==> src/rtl/free_list_ctrl_pkg.sv <==
// Shared constants, state encoding and pointer helper for the physical-register free list.
package free_list_ctrl_pkg;

    localparam int N_WAY     = 2;
    localparam int NUM_PR    = 64;
    localparam int NUM_ARCH  = 32;
    localparam int TAG_W     = 6;
    localparam int FL_DEPTH  = NUM_PR - NUM_ARCH;
    localparam int INIT_FREE = NUM_PR - NUM_ARCH - 1;
    localparam int PTR_W     = $clog2(FL_DEPTH);
    localparam int CNT_W     = PTR_W + 1;
    localparam int LANE_W    = (N_WAY > 1) ? $clog2(N_WAY) : 1;

    localparam logic [TAG_W-1:0] NULL_TAG   = '0;
    localparam logic [CNT_W-1:0] FL_DEPTH_C = CNT_W'(FL_DEPTH);

    typedef enum logic {
        FL_NORMAL  = 1'b0,
        FL_RECOVER = 1'b1
    } fl_state_t;

    // Circular pointer advance; n never exceeds N_WAY so one fold is enough.
    function automatic logic [PTR_W-1:0] ptr_add(input logic [PTR_W-1:0] p,
                                                 input logic [CNT_W-1:0] n);
        logic [CNT_W:0] s;
        s = {2'b00, p} + {1'b0, n};
        if (s >= {1'b0, FL_DEPTH_C}) begin
            s = s - {1'b0, FL_DEPTH_C};
        end
        return s[PTR_W-1:0];
    endfunction

endpackage

==> src/rtl/fl_lane_grant.sv <==
// Lane-ordered grant: each requesting lane takes the next free tag while any remain.
module fl_lane_grant
    import free_list_ctrl_pkg::*;
(
    input  logic                         i_en,
    input  logic [N_WAY-1:0]             i_req,
    input  logic [CNT_W-1:0]             i_count,
    input  logic [N_WAY-1:0][TAG_W-1:0]  i_cand,
    output logic [N_WAY-1:0][TAG_W-1:0]  o_tag,
    output logic [N_WAY-1:0]             o_grant,
    output logic [CNT_W-1:0]             o_num
);

    logic [CNT_W-1:0] w_rank;

    // w_rank is the number of grants handed to lower lanes, i.e. the offset from head.
    always_comb begin
        w_rank  = '0;
        o_tag   = '0;
        o_grant = '0;
        for (int i = 0; i < N_WAY; i++) begin
            if (i_en && i_req[i] && (w_rank < i_count)) begin
                o_grant[i] = 1'b1;
                o_tag[i]   = i_cand[w_rank[LANE_W-1:0]];
                w_rank     = w_rank + CNT_W'(1);
            end
        end
    end

    assign o_num = w_rank;

endmodule

==> src/rtl/free_list_ctrl.sv <==
// Physical tag free list: same-cycle grants to dispatch lanes, retire-time reclaim,
// and rollback to the committed head/count through a one-cycle RECOVER state.
module free_list_ctrl
    import free_list_ctrl_pkg::*;
(
    input  logic                         clock,
    input  logic                         reset,
    input  logic [N_WAY-1:0]             alloc_req,
    output logic [N_WAY-1:0][TAG_W-1:0]  pr_freelist,
    output logic [N_WAY-1:0]             alloc_grant,
    output logic [CNT_W-1:0]             free_count,
    input  logic [N_WAY-1:0]             retire_valid,
    input  logic [N_WAY-1:0][TAG_W-1:0]  retire_told,
    input  logic                         rollback,
    output logic                         recovering
);

    logic [TAG_W-1:0] r_fl [FL_DEPTH];
    logic [PTR_W-1:0] r_head;
    logic [PTR_W-1:0] r_tail;
    logic [PTR_W-1:0] r_commit_head;
    logic [CNT_W-1:0] r_count;
    logic [CNT_W-1:0] r_commit_count;
    fl_state_t        r_state;

    fl_state_t                   w_state_next;
    logic [N_WAY-1:0][TAG_W-1:0] w_cand;
    logic                        w_grant_en;
    logic [CNT_W-1:0]            w_grant_num;
    logic [N_WAY-1:0]            w_push_en;
    logic [N_WAY-1:0][PTR_W-1:0] w_push_idx;
    logic [CNT_W-1:0]            w_push_num;
    logic [CNT_W-1:0]            w_retire_num;
    logic [PTR_W-1:0]            w_head_next;
    logic [PTR_W-1:0]            w_tail_next;
    logic [PTR_W-1:0]            w_commit_head_next;
    logic [CNT_W:0]              w_count_wide;
    logic [CNT_W:0]              w_commit_wide;

    // The first N_WAY entries from head are the only tags a cycle can hand out.
    generate
        for (genvar gi = 0; gi < N_WAY; gi++) begin : gen_cand
            assign w_cand[gi] = r_fl[ptr_add(r_head, CNT_W'(gi))];
        end
    endgenerate

    assign w_grant_en = (r_state == FL_NORMAL) && !rollback && !reset;

    fl_lane_grant u_grant (
        .i_en    (w_grant_en),
        .i_req   (alloc_req),
        .i_count (r_count),
        .i_cand  (w_cand),
        .o_tag   (pr_freelist),
        .o_grant (alloc_grant),
        .o_num   (w_grant_num)
    );

    // Retiring lanes with a null Told advance the commit head but push nothing.
    always_comb begin
        w_push_en    = '0;
        w_push_idx   = '0;
        w_push_num   = '0;
        w_retire_num = '0;
        for (int i = 0; i < N_WAY; i++) begin
            w_push_idx[i] = ptr_add(r_tail, w_push_num);
            if (retire_valid[i] && (retire_told[i] != NULL_TAG)) begin
                w_push_en[i] = 1'b1;
                w_push_num   = w_push_num + CNT_W'(1);
            end
            if (retire_valid[i]) begin
                w_retire_num = w_retire_num + CNT_W'(1);
            end
        end
    end

    always_comb begin
        w_tail_next        = ptr_add(r_tail, w_push_num);
        w_commit_head_next = ptr_add(r_commit_head, w_retire_num);
        w_commit_wide      = {1'b0, r_commit_count} - {1'b0, w_retire_num}
                           + {1'b0, w_push_num};
        w_head_next        = ptr_add(r_head, w_grant_num);
        w_count_wide       = {1'b0, r_count} - {1'b0, w_grant_num}
                           + {1'b0, w_push_num};
        w_state_next       = FL_NORMAL;
        if (rollback) begin
            // Restore includes this cycle's retires; their pushes still land at tail.
            w_head_next  = w_commit_head_next;
            w_count_wide = w_commit_wide;
            w_state_next = FL_RECOVER;
        end
    end

    always_ff @(posedge clock) begin
        if (reset) begin
            for (int k = 0; k < FL_DEPTH; k++) begin
                r_fl[k] <= (k < INIT_FREE) ? TAG_W'(NUM_ARCH + 1 + k) : NULL_TAG;
            end
            r_head         <= '0;
            r_commit_head  <= '0;
            r_tail         <= PTR_W'(INIT_FREE);
            r_count        <= CNT_W'(INIT_FREE);
            r_commit_count <= CNT_W'(INIT_FREE);
            r_state        <= FL_NORMAL;
        end else begin
            for (int i = 0; i < N_WAY; i++) begin
                if (w_push_en[i]) begin
                    r_fl[w_push_idx[i]] <= retire_told[i];
                end
            end
            r_head         <= w_head_next;
            r_tail         <= w_tail_next;
            r_commit_head  <= w_commit_head_next;
            r_count        <= w_count_wide[CNT_W-1:0];
            r_commit_count <= w_commit_wide[CNT_W-1:0];
            r_state        <= w_state_next;
        end
    end

    // More pushes than free slots would overwrite live entries.
    always_ff @(posedge clock) begin
        if (!reset) begin
            assert (w_count_wide <= {1'b0, FL_DEPTH_C});
            assert (w_commit_wide <= {1'b0, FL_DEPTH_C});
        end
    end

    assign free_count = r_count;
    assign recovering = (r_state == FL_RECOVER);

endmodule

==> config.mk <==
export PLATFORM = ihp-sg13g2
export DESIGN_NAME = free_list_ctrl
export DESIGN_NICKNAME = d
export VERILOG_FILES = /design/src/rtl/free_list_ctrl_pkg.sv /design/src/rtl/fl_lane_grant.sv /design/src/rtl/free_list_ctrl.sv
export SDC_FILE = /design/constraint.sdc
export NUM_CORES = 1
export LEC_CHECK = 0
export BUFFER_PORTS_ARGS = -buffer_cell sg13g2_buf_2
export CAP_MARGIN = 20
export CELL_PAD_IN_SITES_DETAIL_PLACEMENT = 0
export CELL_PAD_IN_SITES_GLOBAL_PLACEMENT = 2
export CORE_MARGIN = 20
export CORE_UTILIZATION = 44
export CTS_CLUSTER_SIZE = 8
export DETAILED_ROUTE_END_ITERATION = 12
export GPL_ROUTABILITY_DRIVEN = 0
export GPL_TIMING_DRIVEN = 0
export PLACE_DENSITY_LB_ADDON = 0.1
export RECOVER_POWER = 100
export SYNTH_ARGS = -nofsm -noshare
export SYNTH_HDL_FRONTEND = slang
export SYNTH_HIERARCHICAL = 1
export SYNTH_SLANG_ARGS = --single-unit
export TNS_END_PERCENT = 1
==> constraint.sdc <==
create_clock -name clock -period 3.7 [get_ports clock]
set_clock_uncertainty 0.1 [all_clocks]
set_input_delay 0.37 -clock clock [delete_from_list [all_inputs] [get_ports clock]]
set_output_delay 0.37 -clock clock [all_outputs]
set_load 0.01 [all_outputs]
# After elaboration in Yosys (flattened, before gate mapping)
# Memories as Yosys holds them, arrays and structs flattened.
# Cells that the tools add are included.
# Widths: inputs -> output; s select.
[op_classes] addsub=19 order_cmp=10 mux=38 bitwise=1 reduce_logical=14
[ops] op="$mux 6" n=10
[ops] op="$mux 5" n=10
[ops] op="$sub 5x1->5 const B" n=7
[ops] op="$add 5x6->7" n=3
[ops] op="$ge 7x6->1 const B" n=3
[ops] op="$mux 1" n=18
[ops] op="$add 6x1->6 const B" n=2
[ops] op="$add 6x6->6" n=2
[ops] op="$ge 5x6->1 const B" n=2
[ops] op="$ge 6x6->1 const B" n=2
[ops] op="$reduce_bool 6->1" n=2
[ops] op="$reduce_or 6->1" n=2
[ops] op="$sub 6x6->6" n=2
[ops] op="$logic_and 1x1->1" n=8
[ops] op="$add 5x1->6" n=1
[ops] op="$add 5x1->6 const B" n=1
[ops] op="$lt 1x6->1" n=1
[ops] op="$lt 1x6->1 const A" n=1
[ops] op="$add 1x1->2 const B" n=1
[ops] op="$logic_not 1->1" n=2
[ops] op="$lt 1x2->1 const B" n=1
[ops] op="$not 1->1" n=1
[word_totals] register_bits=28 mem_bits_rw=192 input_bits=19 out_inout_bits=21 n_memories=1
[mem_list] name="r_fl" depth=32 width=6 read_ports=2 rd_clocked_by_memory_dff=0 write_ports=32 line="free_list_ctrl.sv:18" rtl="logic [TAG_W-1:0] r_fl [FL_DEPTH];"

# Longest topological paths before layout
# Gate-level depths: netlist (run 1).
[depth] word_depth=13 mapped_depth=19 depth_no_buf=12

# Hierarchy
# Netlist (run 1), hierarchy kept.
[by_module_without_submodules] mod="free_list_ctrl" instances=1 cells_per_inst=1397 area_each_um2=25570.8 seq_area_each_um2=10777.5
[by_module_without_submodules] mod="fl_lane_grant" instances=1 cells_per_inst=63 area_each_um2=606.0 seq_area_each_um2=0.0

# Worst setup path before layout (run 1)
# Ideal clock, no wire load.
[synth_path] path_type="input to register" from="in reset" to="reg r_count[5] (netlist: free_count[5])" setup_time_ns=0.138 arrival_ns=2.685 t_required_ns=3.462 slack_ns=0.777 cell_stages=19 n_path_buf=7 cell_sequence="buf_1 > buf_1 > buf_1 > buf_1 > nor3_1 > nand2_1 > nor3_1 > buf_1 > nand2b_1 > nor2_1 > and2_1 > a221oi_1 > or2_1 > buf_2 > o21ai_1 > buf_4 > or2_1 > a21o_1 > a221oi_1"
[synth_via] elab_chain_len=11 word_cells_on_any_way=13
[synth_rtl] item="start, declared" line="free_list_ctrl.sv:7" rtl="input logic reset,"
[synth_rtl] item="$logic_not 1->1 (*)"
[synth_rtl] item="$logic_and 1x1->1 (*)" line="free_list_ctrl.sv:47" rtl="assign w_grant_en = (r_state == FL_NORMAL) && !rollback && !reset;"
[synth_rtl] item="via w_grant_en" line="free_list_ctrl.sv:28" rtl="logic w_grant_en;"
[synth_rtl] item="$logic_and 1x1->1 (2 in a row)" line="fl_lane_grant.sv:22" rtl="if (i_en && i_req[i] && (w_rank < i_count)) begin"
[synth_rtl] item="$mux 1" line="fl_lane_grant.sv:22"
[synth_rtl] item="$lt 1x6->1" line="fl_lane_grant.sv:22"
[synth_rtl] item="$logic_and 1x1->1" line="fl_lane_grant.sv:22"
[synth_rtl] item="$mux 6 (*)" line="fl_lane_grant.sv:22"
[synth_rtl] item="via w_grant_num[1]" line="free_list_ctrl.sv:29" rtl="logic [CNT_W-1:0] w_grant_num;"
[synth_rtl] item="$sub 6x6->6 (*)" line="free_list_ctrl.sv:83" rtl="w_count_wide = {1'b0, r_count} - {1'b0, w_grant_num}"
[synth_rtl] item="$add 6x6->6 (*)" line="free_list_ctrl.sv:84" rtl="+ {1'b0, w_push_num};"
[synth_rtl] item="$mux 6 (*)" line="free_list_ctrl.sv:86" rtl="if (rollback) begin"
[synth_rtl] item="end signal, assigned" line="free_list_ctrl.sv:102" rtl="r_count <= CNT_W'(INIT_FREE);"
[synth_rtl] item="end signal, assigned" line="free_list_ctrl.sv:114" rtl="r_count <= w_count_wide[CNT_W-1:0];"
[synth_rtl] item="end, declared" line="free_list_ctrl.sv:22" rtl="logic [CNT_W-1:0] r_count;"
# Mark *: on every way through the listed nets, which the timed path passes. The rest lies on a longest branch.
# A chain may end at the register's enable or synchronous reset.

==> flow_metrics.tcl, run 1 <==
set metrics [dict create \
    seq_area_frac_synth 0.4117 \
    worstRegToRegCells 17 \
    holdWs_ns 0.1686 \
    tightest_slew_ns 0.8922 \
    grtUsageTotal 0.1359 \
    cp_num_buf_inv 7 \
    overflow 0 \
    path_cells "buf_1 -> buf_1 -> buf_1 -> buf_1 -> buf_1 -> buf_1 -> mux4_1 -> mux4_1 -> mux2_1 -> nor2b_1 -> o21ai_1 -> a21oi_1 -> buf_1" \
    drive_gt1_frac 0.04605 \
    slew_violations 0 \
    taps 0 \
    metal3WireLength_um 38730 \
    metal4_length_um 6821 \
    crit_cells 13 \
    root_buffer "buf_8" \
    slowest_stage "buf_1" \
    die_h_um 283.9 \
    place.port_buffers 25 \
    place_inst 1788 \
    drtPass1Iterations 5 \
    irDropWorstVdd_mv 5.540 \
    min_path_cells 3 \
    grt_max_degree 9 \
    start_util 0.4517 \
    syn_inst 1460 \
    final-setup-viol-count 0 \
    route.vias.total 13300 \
    finalHoldViolations 0 \
    cpPeakStageDelay_ns 0.39 \
    area_growth_syn_to_layout_pct 13.21 \
    synth-seq-cells 220 \
    die_x_um 283.9 \
    cts-htree-levels 2 \
    die-area_mm2 0.08061 \
    fmax_mhz 284.1 \
    fanout_violations 0 \
    grt_pass1_vias 12660 \
    synth_cell_types 36 \
    wl_metal2_um 39560 \
    antenna_found_initial 0 \
    layout.cells.non_filler 1824 \
    clock-sinks 220 \
    rows 63 \
    p_leak_nw 1916 \
    path_common_cell "buf_1" \
    clk_latency_ns 0.32 \
    hpwlAfterDp_um 66840 \
    ios 40 \
    crit_path_start_kind "register" \
    diodes 0 \
    arrival_ns 3.05 \
    first_iter_violations 1224 \
    wirelength_um 85300 \
    power.total_mw 6.395 \
    hold_class "primary input to register" \
    worstSetupPathType "register to output pin" \
    avgRoutedWirePerCell_um 46.77 \
    synth_top_flop_cell "dfrbpq_1" \
    avgViaCountPerCell 7.291 \
    status "finished, final reports clean" \
    ant_nets 0 \
    post-route-period-util 0.9512 \
    netlist_area_mm2 0.02618 \
    period_minus_slack_ns 3.519 \
    cts.path.max_buffers 3 \
    cts_buffers 33 \
    rsz0062_at_grt "no" \
    end_kind "output pin" \
    cpLargestDelayFamily "buffers and inverters" \
    crit_fanout 8 \
    yosys_warnings 4 \
    syn_avg_cell_area_um2 17.93 \
    maxCapViolations 0 \
    tritoncts "done" \
    grt_pass1_wl_um 116700 \
    core_area_mm2 0.05795 \
    relSlewSlack 0.6442 \
    path_clk_slew_ns 0.03 \
    power_density_mw_per_mm2 215.8 \
    finalNetCount 1844 \
    cp.required_ns 3.23 \
    drc_errors 0 \
]
## timing repair
| action | in CTS | in global routing |
|---|---|---|
| endpoints found under the setup margin | 9 | 3 |
| gates resized for setup | 6 | 5 |
| hold buffers | 0 | 0 |
| setup buffers | 2 | 0 |
## final timing paths
| check | startpoint | end | slack (ns) |
|---|---|---|---|
| setup / recovery | r_head[1] | pr_freelist[10] | 0.18 |
| hold reg to reg | r_fl[19][3] | r_fl[19][3] | 0.20 |
| setup reg to reg | free_count[2] | free_count[5] | 0.98 |
| hold / removal | retire_told[10] | r_fl[13][4] | 0.17 |
## tightest hold or removal path, cell delays in order
cell	delay (ns)
buf_16	0.05
a22oi_1	0.06
nand2_1	0.04
## registers in the layout (all words and copies together), names as in the netlist
signal and cells:
free_count 6, r_commit_count 6, r_commit_head 5, r_fl 192, r_head 5, r_tail 5, recovering 1
## cells in the mapped netlist, types with 2 or more instances
cell        n  area (um^2)
or4_1       2        29.03
or2_1       9        81.65
inv_1      49        266.7
nand3b_1    2        25.40
buf_4      25        362.9
xor2_1     12        174.2
a21o_1      7        88.91
a22oi_1    84        911.3
nand2b_1   13        117.9
buf_8       4        94.35
and2_1     19        172.4
dfrbpq_1  220        10780
a21oi_1    30        272.2
or3_1       5        63.50
nand2_1   189         1372
mux2_1     14        254.0
mux4_1    117         4458
nor3_2     31        506.2
a221oi_1  114         1655
xnor2_1    28        406.4
buf_1     131        950.7
nand4_1     2        21.77
nand3_1    18        163.3
nor3_1     16        145.2
nor4_2      3        65.32
nor2_1    105        762.0
nor2b_2     3        38.10
o21ai_1    55        499.0
nor2b_1   112         1016
a21oi_2     3        43.55
buf_2      33        299.4
## report_power, final
| part | total (mW) | switching [mW] | internal [mW] |
|---|---|---|---|
| clock | 1.95 | 0.751 | 1.20 |
| combinational | 1.21 | 0.659 | 0.546 |
| sequential | 3.24 | 0.0639 | 3.18 |
| total | 6.39 | 1.47 | 4.92 |
## kinds of logic (layout without fill, tap and decap cells)
group,count (synthesis),in the layout,share of synthesized area
mux,131,131,0.1800
xor+xnor,40,40,0.02218
simple gates,531,531,0.1758
flops,220,220,0.4117
other cells,2,224,0.0005545
compound gates,293,293,0.1325
buf+inv,243,385,0.07715
## final cells by class
cell class | instances | area [um^2]
inverter | 49 | 266.7
clock inverter | 1 | 10.89
buffer | 194 | 1611
clock buffer | 33 | 1388
multi-input combinational | 995 | 13150
tie | 224 | 1626
timing repair buffer | 108 | 811.0
fill | 3317 | 28320
sequential | 220 | 10780
## cell usage in the layout, fill, tap and decap left out, types with 5 or more instances in the layout
cell type	Yosys	layout
and2_1	19	19
tiehi	1	220
nor2b_1	112	113
buf_16	1	29
a21oi_1	30	32
or3_1	5	5
buf_2	33	23
a22oi_1	84	84
buf_4	25	14
nor2_1	105	105
nand2_1	189	189
buf_1	131	261
mux2_1	14	14
nor3_1	16	43
nand3_1	18	18
xor2_1	12	12
inv_1	49	49
a221oi_1	114	114
xnor2_1	28	28
or2_1	9	9
buf_8	4	8
mux4_1	117	117
dfrbpq_1	220	220
o21ai_1	55	55
a21o_1	7	7
nand2b_1	13	13
## per-stage QoR
| stage | setup TNS [ns] | setup WS (ns) | utilization | cell area, um^2 |
|---|---|---|---|---|
| 6_report | 0 | 0.1806 | 0.5114 | 29640 |
| 5_1_grt | 0 | 0.02401 | 0.5114 | 29640 |
| 4_1_cts | 0 | 0.01663 | 0.5183 | 30040 |
| 3_5_place_dp | -2.784 | -0.7317 | 0.4936 | 28610 |
| 3_3_place_gp | -0.7330 | -0.3394 | 0.4835 | 28020 |
| 2_1_floorplan | 0 | 0.7770 | - | 27790 |
## per-layer routing
| layer | part of all wire | vias up | global-route usage |
|---|---|---|---|
| Metal1 | - | 6086 | - |
| Metal2 | 0.46 | 6557 | 0.3178 |
| Metal3 | 0.45 | 639 | 0.2193 |
| Metal4 | 0.080 | 16 | 0.01757 |
| Metal5 | 0.0022 | - | 0.0005962 |
No activity file was read; power rests on OpenSTA's default activity.
==> run 2, diff against run 1 <==
Settings changed: CORE_UTILIZATION 44 to 35, REMOVE_ABC_BUFFERS set to 1.
==> flow_metrics.tcl, run 2 (synthesis gave the netlist of run 1 again) <==
set metrics [dict create \
    status "finished, final reports clean" \
    end_kind "register" \
    hold_class "primary input to register" \
    rsz0062_at_grt "yes" \
    post-route-period-util 0.9589 \
    period_minus_slack_ns 3.548 \
    root_buffer "buf_8" \
    grt_pass1_wl_um 110000 \
    cp.required_ns 3.78 \
    path_clk_slew_ns 0.03 \
    finish.instance_area_mm2 0.02882 \
    grt_pass1_vias 12270 \
    endpoint "r_fl[16][0]" \
    grt_max_degree 9 \
    final_cell_mix "dfrbpq_1, tiehi, nand2_1" \
    start_util 0.3572 \
    cts_buffers 33 \
    rows 71 \
    worstRegToRegCells 13 \
    setup_ws_ns 0.1522 \
    r2r_end "free_count[5]" \
    die_h_um 313.5 \
    finalNetCount 1721 \
    power_density_mw_per_mm2 218.9 \
    cts_hold_buf 0 \
    finalHoldViolations 0 \
    core_area_mm2 0.07330 \
    metal3WireLength_um 37340 \
    path_cells "buf_2 -> buf_1 -> buf_1 -> nor2_1 -> a21oi_2 -> buf_1 -> nand3_1 -> buf_1 -> buf_1 -> o21ai_1 -> nand2_1 -> nor2_1 -> nor3_2 -> nor2b_1 -> a221oi_1" \
    r2r-start "free_count[3]" \
    place_inst 1664 \
    r2r_slack_ns 0.87 \
    relSlewSlack 0.6427 \
    avgRoutedWirePerCell_um 46.27 \
    grtUsageTotal 0.1043 \
    drtPass1Iterations 4 \
    cp-startpoint "retire_told[4]" \
    ios 40 \
    crit_path_start_kind "primary input" \
    die_x_um 313.5 \
    diodes 0 \
    largest_reg_flops 192 \
    tritoncts "done" \
    tightest_slew_ns 0.8959 \
    path_common_cell "buf_1" \
    cpPeakStageDelay_ns 0.51 \
    irDropWorstVdd_mv 6.930 \
    ant_nets 0 \
    crit_fanout 8 \
    area_growth_syn_to_layout_pct 10.08 \
    fill_cells 4596 \
    die-area_mm2 0.09828 \
    placed_area_mm2 0.02739 \
    final-setup-viol-count 0 \
    route.vias.total 11760 \
    worstSetupPathType "primary input to register" \
    cts.path.max_buffers 3 \
    regMostFlops "r_fl" \
    clock-sinks 220 \
    power.total_mw 6.308 \
    antenna_found_initial 0 \
    place.port_buffers 39 \
    cts-htree-levels 2 \
    drc_errors 0 \
    pre_cts_ws_ns -0.4184 \
    wl_metal2_um 39280 \
    wirelength_um 78710 \
    avgViaCountPerCell 6.914 \
    metal4_length_um 1936 \
    hpwlAfterDp_um 62340 \
    fin_setup_tns_ns 0 \
    holdWs_ns 0.1842 \
    arrival_ns 3.63 \
    clk_latency_ns 0.33 \
    slowest_stage "nor2_1" \
    drive_gt1_frac 0.06702 \
    fin_util 0.3932 \
    overflow 0 \
    fmax_mhz 281.9 \
    fanout_violations 0 \
    taps 0 \
    p_leak_nw 2907 \
    maxCapViolations 0 \
    slew_violations 0 \
    layout.cells.non_filler 1701 \
    first_iter_violations 664 \
]
## run 2: repair_timing
item,CTS,global route
pin swaps,0,1
gates resized for setup,2,3
setup endpoints to repair,6,12
setup buffers,0,3
hold endpoints to repair,0,0
## run 2: worst min path at each step
stage             endpoint            start  cells after the start  slack (ns)
2_1_floorplan  r_fl[10][4]      r_fl[10][4]                      2        0.17
3_3_place_gp    r_fl[3][0]       r_fl[3][0]                      2        0.18
3_5_place_dp    r_fl[2][4]       r_fl[2][4]                      2        0.19
4_1_cts        r_fl[27][5]   retire_told[5]                      3        0.17
5_1_grt        r_fl[27][5]   retire_told[5]                      3        0.17
6_report       r_fl[30][5]  retire_told[11]                      3        0.18
## run 2: cell type report
| type | instances | area, um^2 | share of cell area |
|---|---|---|---|
| flip-flops and latches | 220 | 10780 | 0.3740 |
| repair buffers | 179 | 1368 | 0.04747 |
| tie cells | 224 | 1626 | 0.05641 |
| clock inverters | 1 | 10.89 | 0.0003777 |
| inverters | 49 | 266.7 | 0.009255 |
| clock buffers | 33 | 1388 | 0.04816 |
| multi-input cells | 995 | 13380 | 0.4644 |
## run 2: per-layer routing
| metal | part of all wire | vias to the layer above | track usage |
|---|---|---|---|
| Metal3 | 0.47 | 234 | 0.1784 |
| Metal2 | 0.50 | 5660 | 0.2414 |
| Metal1 | - | 5860 | - |
| Metal5 | 0.0019 | - | 0.0006607 |
| Metal4 | 0.025 | 6 | 0.002781 |
## run 2: power breakdown
| group | internal [mW] | switching, mW |
|---|---|---|
| combinational | 0.515 | 0.590 |
| clock | 1.20 | 0.757 |
| sequential | 3.18 | 0.0701 |
## run 2: critical path, delay by kind of cell
kind                   cells  cell delay (ns)
buffers and inverters      6             1.38
AO/OA/AOI/OAI              3             0.25
AND/OR/NAND/NOR            6             1.63
==> run 3, diff against run 2 <==
Settings changed: GPL_ROUTABILITY_DRIVEN 0 to unset, SYNTH_HIERARCHICAL 1 to unset.
==> flow_metrics.tcl, run 3 <==
set metrics [dict create \
    arrival_ns 3.01 \
    avgViaCountPerCell 7.117 \
    diodes 0 \
    fmax_mhz 287.4 \
    syn_avg_cell_area_um2 18.44 \
    synth_cell_types 38 \
    placed_area_mm2 0.02681 \
    drtPass1Iterations 4 \
    worstSetupPathType "register to output pin" \
    cts.path.max_buffers 3 \
    antenna_found_initial 1 \
    synthMuxAreaShare 0.1721 \
    clk_latency_ns 0.31 \
    drc_errors 0 \
    period_minus_slack_ns 3.479 \
    final-setup-viol-count 0 \
    wirelength_um 77210 \
    layout.cells.non_filler 1665 \
    fin_util 0.3948 \
    avgRoutedWirePerCell_um 46.37 \
    tightest_slew_ns 0.8149 \
    synth.area.top_cells "dfrbpq_1, mux4_1, a221oi_1" \
    gp_congestion 0.4809 \
    clock-sinks 220 \
    crit_path_start_kind "register" \
    path_clk_slew_ns 0.03 \
    grt_max_degree 9 \
    die-area_mm2 0.09483 \
    grt_pass1_wl_um 106900 \
    ant_nets 0 \
    post-route-period-util 0.9404 \
    holdWs_ns 0.1931 \
    overflow 0 \
    largest_reg_flops 192 \
    irDropWorstVdd_mv 10.61 \
    final_cell_mix "dfrbpq_1, tiehi, buf_1" \
    ys_top_cells_by_count "dfrbpq_1, nand2_1, nor2_1, a221oi_1, mux4_1" \
    hpwlAfterDp_um 61160 \
    rows 70 \
    cpPeakStageDelay_ns 0.35 \
    hold_class "register to register" \
    end_kind "output pin" \
    place.port_buffers 39 \
    grt_pass1_vias 12010 \
    taps 0 \
    rsz0062_at_grt "no" \
    path_cells "buf_1 -> buf_2 -> inv_1 -> buf_1 -> buf_1 -> xnor2_1 -> buf_2 -> mux2_1 -> mux2_1 -> a21oi_1 -> a21oi_1 -> o21ai_1 -> o21ai_1 -> buf_2" \
    cts_buffers 33 \
    synth-seq-cells 220 \
    fanout_violations 0 \
    syn_inst 1363 \
    synth.top_cell.area_share 0.4290 \
    regMostFlops "r_fl" \
    finalHoldViolations 0 \
    first_iter_violations 814 \
    slew_violations 0 \
    cts_setup_buffers 0 \
    start_util 0.3552 \
    core_area_mm2 0.07074 \
    ios 40 \
    netlist_area_mm2 0.02513 \
    synth_compound_area_frac 0.1474 \
    synthMostInstantiatedCell "dfrbpq_1" \
    synth_top_flop_cell "dfrbpq_1" \
    finalNetCount 1685 \
    relSlewSlack 0.6750 \
    slowest_stage "buf_1" \
    synth_comb_area_leader "multiplexers" \
    place_inst 1631 \
    p_leak_nw 2802 \
    root_buffer "buf_8" \
    die_h_um 307.9 \
    power_density_mw_per_mm2 221.8 \
    cp.required_ns 3.23 \
    finish.instance_area_mm2 0.02793 \
    die_x_um 307.9 \
    seq_area_frac_synth 0.4290 \
    area_growth_syn_to_layout_pct 11.14 \
    crit_fanout 8 \
    tritoncts "done" \
    maxCapViolations 0 \
    power.total_mw 6.193 \
    synthSimpleGateAreaFrac 0.1688 \
    yosys.area_share.xor_xnor 0.01791 \
    route.vias.total 11850 \
    synth.largest_area_cell "dfrbpq_1" \
    drive_gt1_frac 0.04565 \
    grtUsageTotal 0.1047 \
    cts-htree-levels 2 \
    status "finished, final reports clean" \
    yosys_warnings 1 \
]
-- run 3: worst paths after layout --
| path | cells past startpoint | startpoint | end | slack (ns) |
|---|---|---|---|---|
| worst max-delay path | 14 | r_head[2] | pr_freelist[11] | 0.22 |
| worst min-delay path | 2 | r_fl[31][4] | r_fl[31][4] | 0.19 |
| worst max register to register | 9 | r_tail[3] | r_fl[18][4] | 0.99 |
| worst min register to register | 2 | r_fl[31][4] | r_fl[31][4] | 0.19 |
-- run 3: stage by stage --
step / TNS [ns] / worst slack, ns
after global routing: 0 / 0.003109
after global placement: -25.52 / -2.209
after detailed placement: -0.01280 / -0.01280
final: 0 / 0.2207
after floorplan: -2.212 / -0.4577
after CTS: 0 / 0.04667
-- run 3: routing by layer --
layer / up-vias / part of all wire / routed length [um] / track usage
Metal1: 5733 / - / - / -
Metal2: 5826 / 0.49 / 38040 / 0.2445
Metal3: 285 / 0.47 / 36650 / 0.1795
Metal4: 6 / 0.032 / 2466 / 0.001129
Metal5: - / 0.00063 / 49 / 0
-- run 3: kinds of logic after synthesis --
family / count (synthesis)
buffers and inverters: 194
DFF: 220
AOI/OAI and AO/OA: 321
xor gates and xnor gates: 31
other: 1
and+or+nand+nor: 471
muxes: 125
-- run 3: critical path, delay by kind of cell, from the launching register on --
| kind | cells | cell delay (ns) |
|---|---|---|
| compound gates | 4 | 0.47 |
| xor+xnor | 1 | 0.19 |
| buf+inv | 7 | 1.54 |
| flops | 1 | 0.16 |
| mux | 2 | 0.32 |
-- run 3: layout make-up --
| class | count | area [um^2] |
|---|---|---|
| repair buffers | 178 | 1332 |
| flip-flops and latches | 220 | 10780 |
| tie cells | 220 | 1597 |
| clock inverters | 1 | 10.89 |
| fillers | 4396 | 42820 |
| clock buffers | 33 | 1388 |
| multi-input cells | 948 | 12470 |
| inverters | 65 | 355.6 |
-- run 3: where the power goes --
part | switching, mW | total, mW | internal [mW]
Sequential | 0.0560 | 3.22 | 3.16
Clock | 0.758 | 1.96 | 1.20
Combinational | 0.573 | 1.02 | 0.442
-- run 3: repair_timing --
item                                   4_1_cts  5_1_grt
endpoints found under the hold margin        0        0
hold buffers                                 0        0
resized for setup                            2        3
setup endpoints to repair                    3        3
